[config.mk]
export PLATFORM = ihp-sg13g2
export DESIGN_NAME = alu_result_stage
export DESIGN_NICKNAME = d
export VERILOG_FILES = /design/src/rtl/alu_result_stage.sv
export SDC_FILE = /design/constraint.sdc
export NUM_CORES = 1
export LEC_CHECK = 0
export ABC_AREA = 1
export BUFFER_PORTS_ARGS = -buffer_cell sg13g2_buf_1
export CELL_PAD_IN_SITES_DETAIL_PLACEMENT = 2
export CELL_PAD_IN_SITES_GLOBAL_PLACEMENT = 2
export CORE_ASPECT_RATIO = 1.75
export CORE_MARGIN = 24
export CORE_UTILIZATION = 25
export CTS_CLUSTER_DIAMETER = 100
export CTS_CLUSTER_SIZE = 6
export DETAILED_ROUTE_END_ITERATION = 10
export PLACE_DENSITY = 0.7
export SETUP_SLACK_MARGIN = 0.2
export SLEW_MARGIN = 15
export SYNTH_ARGS = -nofsm -noshare
export SYNTH_HDL_FRONTEND = slang
export SYNTH_SLANG_ARGS = --single-unit
[constraint.sdc]
create_clock -name clock -period 1.1 [get_ports clock]
set_input_delay 0.11 -clock clock [delete_from_list [all_inputs] [get_ports clock]]
set_output_delay 0.11 -clock clock [all_outputs]
set_load 0.01 [all_outputs]
[src/rtl/alu_result_stage.sv]
// Registered ALU result buffer: a DEPTH-entry circular FIFO with per-entry zero/sign flags
// and a saturating overflow counter. Define ALU_RESULT_PARITY_EN to add the out_parity port.
module alu_result_stage #(
  parameter int unsigned WIDTH = 32,
  parameter int unsigned DEPTH = 2,
  parameter int unsigned CNT_W = 8
) (
  input  logic                     clock,
  input  logic                     resetn,
  input  logic                     in_valid,
  output logic                     in_ready,
  input  logic [WIDTH-1:0]         in_result,
  input  logic [4:0]               in_opcode,
  input  logic                     in_overflow,
  output logic                     out_valid,
  input  logic                     out_ready,
  output logic [WIDTH-1:0]         out_result,
  output logic [4:0]               out_opcode,
  output logic                     out_overflow,
  output logic                     out_is_zero,
  output logic                     out_is_neg,
`ifdef ALU_RESULT_PARITY_EN
  output logic                     out_parity,
`endif
  output logic [$clog2(DEPTH):0]   level,
  output logic [CNT_W-1:0]         ovf_count,
  input  logic                     clr_count
);

  localparam int unsigned PW = $clog2(DEPTH);
  localparam int unsigned LW = PW + 1;
  localparam logic [LW-1:0] LevelFull = LW'(DEPTH);
  localparam logic [CNT_W-1:0] CntMax = {CNT_W{1'b1}};

  logic [WIDTH-1:0] res_mem  [DEPTH];
  logic [4:0]       op_mem   [DEPTH];
  logic             ovf_mem  [DEPTH];
  logic             zero_mem [DEPTH];
  logic             neg_mem  [DEPTH];
`ifdef ALU_RESULT_PARITY_EN
  logic             par_mem  [DEPTH];
`endif

  logic [PW-1:0]    wr_ptr_q, rd_ptr_q;
  logic [LW-1:0]    level_q, level_d;
  logic [CNT_W-1:0] ovf_count_q, ovf_count_d;
  logic             full, empty, push, pop;

  // Full/empty come from the registered level only, so in_ready never depends on out_ready.
  assign full  = (level_q == LevelFull);
  assign empty = (level_q == '0);
  assign push  = in_valid && !full;
  assign pop   = !empty && out_ready;

  always_comb begin
    level_d = level_q;
    unique case ({push, pop})
      2'b10:   level_d = level_q + 1'b1;
      2'b01:   level_d = level_q - 1'b1;
      default: level_d = level_q;
    endcase
  end

  always_comb begin
    ovf_count_d = ovf_count_q;
    if (clr_count) begin
      ovf_count_d = '0;
    end else if (push && in_overflow && (ovf_count_q != CntMax)) begin
      ovf_count_d = ovf_count_q + 1'b1;
    end
  end

  always_ff @(posedge clock) begin
    if (!resetn) begin
      wr_ptr_q    <= '0;
      rd_ptr_q    <= '0;
      level_q     <= '0;
      ovf_count_q <= '0;
    end else begin
      if (push) wr_ptr_q <= wr_ptr_q + 1'b1;
      if (pop)  rd_ptr_q <= rd_ptr_q + 1'b1;
      level_q     <= level_d;
      ovf_count_q <= ovf_count_d;
    end
  end

  // Entry storage needs no reset: outputs are masked to zero whenever the buffer is empty.
  always_ff @(posedge clock) begin
    if (resetn && push) begin
      res_mem[wr_ptr_q]  <= in_result;
      op_mem[wr_ptr_q]   <= in_opcode;
      ovf_mem[wr_ptr_q]  <= in_overflow;
      zero_mem[wr_ptr_q] <= (in_result == '0);
      neg_mem[wr_ptr_q]  <= in_result[WIDTH-1];
`ifdef ALU_RESULT_PARITY_EN
      par_mem[wr_ptr_q]  <= ^in_result;
`endif
    end
  end

  always_comb begin
    out_result   = '0;
    out_opcode   = '0;
    out_overflow = 1'b0;
    out_is_zero  = 1'b0;
    out_is_neg   = 1'b0;
`ifdef ALU_RESULT_PARITY_EN
    out_parity   = 1'b0;
`endif
    if (!empty) begin
      out_result   = res_mem[rd_ptr_q];
      out_opcode   = op_mem[rd_ptr_q];
      out_overflow = ovf_mem[rd_ptr_q];
      out_is_zero  = zero_mem[rd_ptr_q];
      out_is_neg   = neg_mem[rd_ptr_q];
`ifdef ALU_RESULT_PARITY_EN
      out_parity   = par_mem[rd_ptr_q];
`endif
    end
  end

  assign in_ready  = !full;
  assign out_valid = !empty;
  assign level     = level_q;
  assign ovf_count = ovf_count_q;

endmodule

==> run metrics, run 1 <==
status=finished, violations left; failing checks=fanout limit, setup timing; Synth Instances=470; remaining antenna violation count=0; Die Area=51150 um2; CP top delay family=buffers and inverters; clock tree root buffer cell=buf_8; share of the synthesized area in the top cell type=57.13%; dominant cell type by area after synthesis=dfrbpq_1; leakage power=1222 nW; DP Wirelength=16210 um; later-pin clock latency in the skew report=300 ps; Tapcells=0; Final Hold Viols=0; Multi-input gate area=2972 um2; largest family of logic cells by synthesized area=compound AO/OA/AOI/OAI gates; largest net degree at the start of global routing=17; Yosys reg bits=91; fillers=2022; Reg clk slew, reported paths=30 ps; multiplexer share of the synthesized area=5.580%; Placer Congestion=0.5119; Hold/Removal Path Class=primary input to flop; clk sink count=91; Finished Layout Cells=793; storage element area=4469 um2; crit path launch type=flop; WL/cell=27.97 um; 1st-iter DRT viols=159; yosys warns=1; vias in the first global route=4390; R2R setup slack=-60 ps; Worst VDD drop=10.43 mV; crit-path max cell delay=210 ps; DR pass1 iterations=4; simple-gate share of the synthesized area=11.42%; power per cell area=902.0 nW/um2; RSZ-0062 raised after global routing=true; max-fanout violation count=1; share of cells above drive strength 1=26.48%; required time worst endpoint=1250 ps; Distinct cells, synth=25; core region area=30770 um2; initial core utilization=25.36%; GRT Util Overall=5.569%; dpl ws=-81.95 ps; Fin Setup TNS=-1403 ps; CP max stage cell=dfrbpq_2; Slew Limit Fails=0; crit share post-route=105.2%; sequence of cells on the critical path=buf_8 > inv_4 > nand2_2 > nand2_2 > buf_1 > nor2_2 > buf_2 > buf_8 > buf_16 > nand2_2 > o21ai_1; Die H=281.7 um; Top-Level Pins=95; Worst Path Arrival=1300 ps; minimum clock period after layout=1157 ps; row cnt=61; Final WS setup=-57.31 ps; design area=12760 um2; global-route wire length before repair=31780 um; DR vias/cell=5.098; XOR/XNOR Fraction of Synth Area=1.116%; Clock Tree Buf Depth=2; final wirelength=22180 um; Clock Skew=6.118 ps; DP Cell Count=693; WP buf/inv=6; Setup violations, final=69; Max-Cap Viols=0; top cells by area, synth=dfrbpq_1 57%, o21ai_1 11%, nand2_1 6.0%, a21oi_1 5.6%, mux2_1 5.6%; Tightest Pin Transition=205.9 ps; port bufs=94; initial antenna violation count=0; Placed Area=9618 um2; Die Width=181.6 um; CP endpoint kind=flop; area grow syn2layout=63.47%; Final nets=823; cell area after synthesis=7804 um2; total CTS buffers=17; DR vias=4043; H-tree depth=4; Fmax=864.1 MHz; WS Path Type=flop to flop; most frequent CP cell=nand2_2; worst-path maximum fanout=8; Pwr Total=11.51 mW; sequential share of the synthesized area=57.13%; DRC Markers=0; relative slew slack=91.79%; Compound-Gate Fraction of Synth Area=16.76%; CTS tree=done; post-synthesis area per instance=16.60 um2; total grt overflow=0; Ant. Diodes=0
==> tightest hold or removal path, cell delays in order <==
cell,delay (ps)
buf_1,80
nand2_2,40
o21ai_1,40
==> cell usage after synthesis (all sizes together) <==
library cell / count
o21ai: 95
dfrbpq: 91
nand2: 66
inv: 65
a21oi: 48
buf: 29
mux2: 24
nand3: 15
nor2: 13
nor4: 6
nand4: 4
xnor2: 4
nor3: 3
xor2: 2
a22oi: 1
nand2b: 1
nand3b: 1
nor2b: 1
tiehi: 1
==> cells in the final DEF, fill, tap and decap left out, types with 15 or more instances in the layout <==
master and instances:
a21oi_1 38, nand2_2 46, dfrbpq_1 85, buf_16 40
nand3_1 15, buf_1 101, inv_1 65, o21ai_1 95
tiehi 91, nand2_1 20, dlygate4sd3_1 22, mux2_1 24
buf_2 59, buf_8 34
==> area by class of cell <==
class	count	share of cell area, %
clock buffer	27	6.443
clock inverter	5	0.2133
inverter	65	2.901
multi-input combinational	284	23.30
sequential	91	35.03
tie	91	5.177
timing repair buffer	230	26.94
==> per-stage QoR <==
stage | utilization [%] | hold WS, ps
after floorplan | - | 197.1
after global placement | 31.26 | 277.3
after detailed placement | 31.26 | 281.8
after CTS | 37.42 | 2.947
after global routing | 41.46 | -11.87
final | 41.46 | 7.956
==> worst paths after layout <==
| path | cells after the start | endpoint | start |
|---|---|---|---|
| worst max-delay path | 11 | res_mem[1][6]$_DFFE_PP_ | level[0]$_SDFFE_PN0P_ |
| worst min-delay path | 3 | res_mem[1][30]$_DFFE_PP_ | in_result[30] |
| worst max register to register | 11 | res_mem[1][6]$_DFFE_PP_ | level[0]$_SDFFE_PN0P_ |
| worst min register to register | 2 | zero_mem[0]$_DFFE_PP_ | zero_mem[0]$_DFFE_PP_ |
==> where the power goes <==
part / internal (mW) / switching (mW)
Combinational: 1.18 / 1.10
Clock: 2.29 / 1.14
Sequential: 5.58 / 0.218
Total: 9.05 / 2.46
==> state kept, by name, indices dropped and copies added (netlist names), named ones only <==
name and cells:
level 2, neg_mem 1, op_mem 10, ovf_count 8, ovf_mem 2, rd_ptr_q 1
res_mem 63, wr_ptr_q 1, zero_mem 2
==> what timing repair did <==
item	in CTS	in global routing
resized for setup	119	113
pin swaps	15	18
endpoints found under the hold margin	21	2
hold buffers	20	2
setup buffers	20	26
endpoints found under the setup margin	130	135
==> kinds of logic (layout without fill, tap and decap cells) <==
family,after synthesis,count (layout)
other,1,91
AO/OA/AOI/OAI,144,144
flip-flops,91,91
AND/OR/NAND/NOR,110,110
multiplexers,24,24
buffers and inverters,94,327
XOR/XNOR,6,6
==> metal layers <==
metal	wire length, um	vias to the layer above	global-route usage [%]	share of wire, %
Metal1	-	2177	-	-
Metal5	0	-	0	0
Metal4	82	0	0	0.37
Metal3	8113	16	7.521	37
Metal2	13990	1850	15.67	63
(Power assumes the default switching activity.)
==> run 2: changes to the inputs <==
--- a/config.mk
+++ b/config.mk
@@ -16,8 +16,10 @@
 export CTS_CLUSTER_SIZE = 6
 export DETAILED_ROUTE_END_ITERATION = 10
 export PLACE_DENSITY = 0.7
+export REMOVE_ABC_BUFFERS = 1
 export SETUP_SLACK_MARGIN = 0.2
 export SLEW_MARGIN = 15
 export SYNTH_ARGS = -nofsm -noshare
 export SYNTH_HDL_FRONTEND = slang
 export SYNTH_SLANG_ARGS = --single-unit
+export TNS_END_PERCENT = 100
==> run 2 against run 1 <==
Net effect:
- the run still ends with fanout limit, setup timing unresolved
- worst setup slack got worse by 41 ps
- critical path depth shrank 3
- wire length down 6.8%
- sequential cell count unchanged
- via count decreased by 2.9%
- sequential share of layout area is 3.3 points higher
- final area down 8.8%
- sequential power is essentially flat
- utilization is 3.7 points lower
- first-iteration DRC count shrank 31%
- global-route usage shrank 0.097 points
- register-to-register slack got worse by 20 ps
- critical endpoint is now out_result[10]
- highest routed layer unchanged
==> run metrics, run 2 (same netlist as run 1, synthesis figures left out) <==
largest net degree at the start of global routing=17; most frequent cells in the layout=95 x o21ai_1, 93 x buf_1, 91 x tiehi, 90 x dfrbpq_1, 68 x inv_1; Multi-input gate area=2816 um2; Ant. Diodes=0; Die Area=51150 um2; Fin Setup TNS=-4483 ps; Worst Path Arrival=1090 ps; Clock Tree Buf Depth=2; DP Wirelength=15890 um; worst hold margin=17.83 ps; crit share post-route=109.0%; leakage power=1258 nW; final core utilization=37.80%; required time worst endpoint=990 ps; CP endpoint kind=primary output; total grt overflow=0; Reg clk slew, reported paths=30 ps; core region area=30770 um2; Final Hold Viols=0; later-pin clock latency in the skew report=300 ps; status=finished, violations left; initial antenna violation count=0; Metal2 wire length=12290 um; CTS tree=done; power per cell area=954.7 nW/um2; 1st-iter DRT viols=110; clk sink count=91; Seq pwr share=52.1%; storage element area=4460 um2; crit path launch type=flop; WL Metal3=8352 um; global-route wire length before repair=31450 um; final wirelength=20670 um; Hold/Removal Path Class=primary input to flop; port bufs=94; fillers=2108; Die H=281.7 um; Tapcells=0; remaining antenna violation count=0; max-fanout violation count=1; max reg flops=63; Setup violations, final=116; Gate power share=18.2%; Fmax=834.4 MHz; DR pass1 iterations=4; area grow syn2layout=49.04%; H-tree depth=4; Largest Register=res_mem; initial core utilization=25.36%; Clock Skew=2.994 ps; Tightest Pin Transition=249.5 ps; DR vias/cell=5.140; WL Metal4=27 um; Max-Cap Viols=0; vias in the first global route=4474; dpl ws=-30.02 ps; Pint=8.765 mW; DR vias=3927; row cnt=61; failing checks=fanout limit, setup timing; DRC Markers=0; share of cells above drive strength 1=17.93%; Placed Area=9560 um2; Slew Limit Fails=0; Top-Level Pins=95; GRT Util Overall=5.472%; DP Cell Count=696; relative slew slack=90.05%; Sw Pwr=2.337 mW; Final WS setup=-98.52 ps; RSZ-0062 raised after global routing=true; switching share of power=21.05%; WL/cell=27.06 um; Pwr Total=11.10 mW; worst-path maximum fanout=8; minimum clock period after layout=1199 ps; Final nets=804; Finished Layout Cells=764; Die Width=181.6 um; Placer Congestion=0.5159; commonest non-fill, non-tap cell in the layout=o21ai_1; Clk pwr share=29.7%; Max Used Layer=Metal4; WS Path Type=flop to primary output; Worst VDD drop=10.90 mV; clock tree root buffer cell=buf_8; design area=11630 um2; total CTS buffers=17
run 2: cell count changes in the layout (fill, tap and decap cells not counted), sizes merged:
cell / delta
buf: -31
dlygate4sd3: +2
run 2: final timing paths:
path                                                 end                    start  slack [ps]  depth (start not counted)
worst max-delay path                      out_result[10]    level[0]$_SDFFE_PN0P_        -100                          8
worst min-delay path            res_mem[1][21]$_DFFE_PP_            in_result[21]          20                          3
worst max register to register   res_mem[0][5]$_DFFE_PP_    level[0]$_SDFFE_PN0P_         -80                         10
worst min register to register   res_mem[0][0]$_DFFE_PP_  res_mem[0][0]$_DFFE_PP_         290                          2
run 2: area by class of cell:
cell class	instances	share of cell area [%]
Clock buffer	17	6.443
Tie cell	91	5.679
Multi-Input combinational cell	284	24.21
Timing Repair Buffer	211	21.98
Inverter	65	3.105
Sequential cell	91	38.35
Clock inverter	5	0.2340
run 2: power by group through the flow:
stage          registers [mW]  clock network [mW]  logic [mW]
3_5_place_dp             5.82                   0        1.59
2_1_floorplan            5.79                   0       0.892
5_1_grt                  5.84                3.53        2.25
6_report                 5.78                3.30        2.02
4_1_cts                  5.78                3.40        1.97
3_3_place_gp             5.79                   0        1.53
run 2: what timing repair did:
action,in CTS,in global routing
setup buffers,11,11
setup endpoints to repair,130,136
endpoints found under the hold margin,27,0
resized for setup,126,14
pin swaps,11,14
hold buffers,24,0
run 2: per-layer routing:
metal,GRT usage [%],up-vias
Metal5,0,-
Metal4,0,0
Metal3,7.991,4
Metal2,14.62,1797
Metal1,-,2126
run 2: worst max-delay path: stages, from the launching register on:
cell      delay (ps)
dfrbpq_1         170
buf_2             80
nor2_2            80
inv_4             60
buf_8             90
buf_8             80
o21ai_1           50
a21oi_1           60
buf_2             90
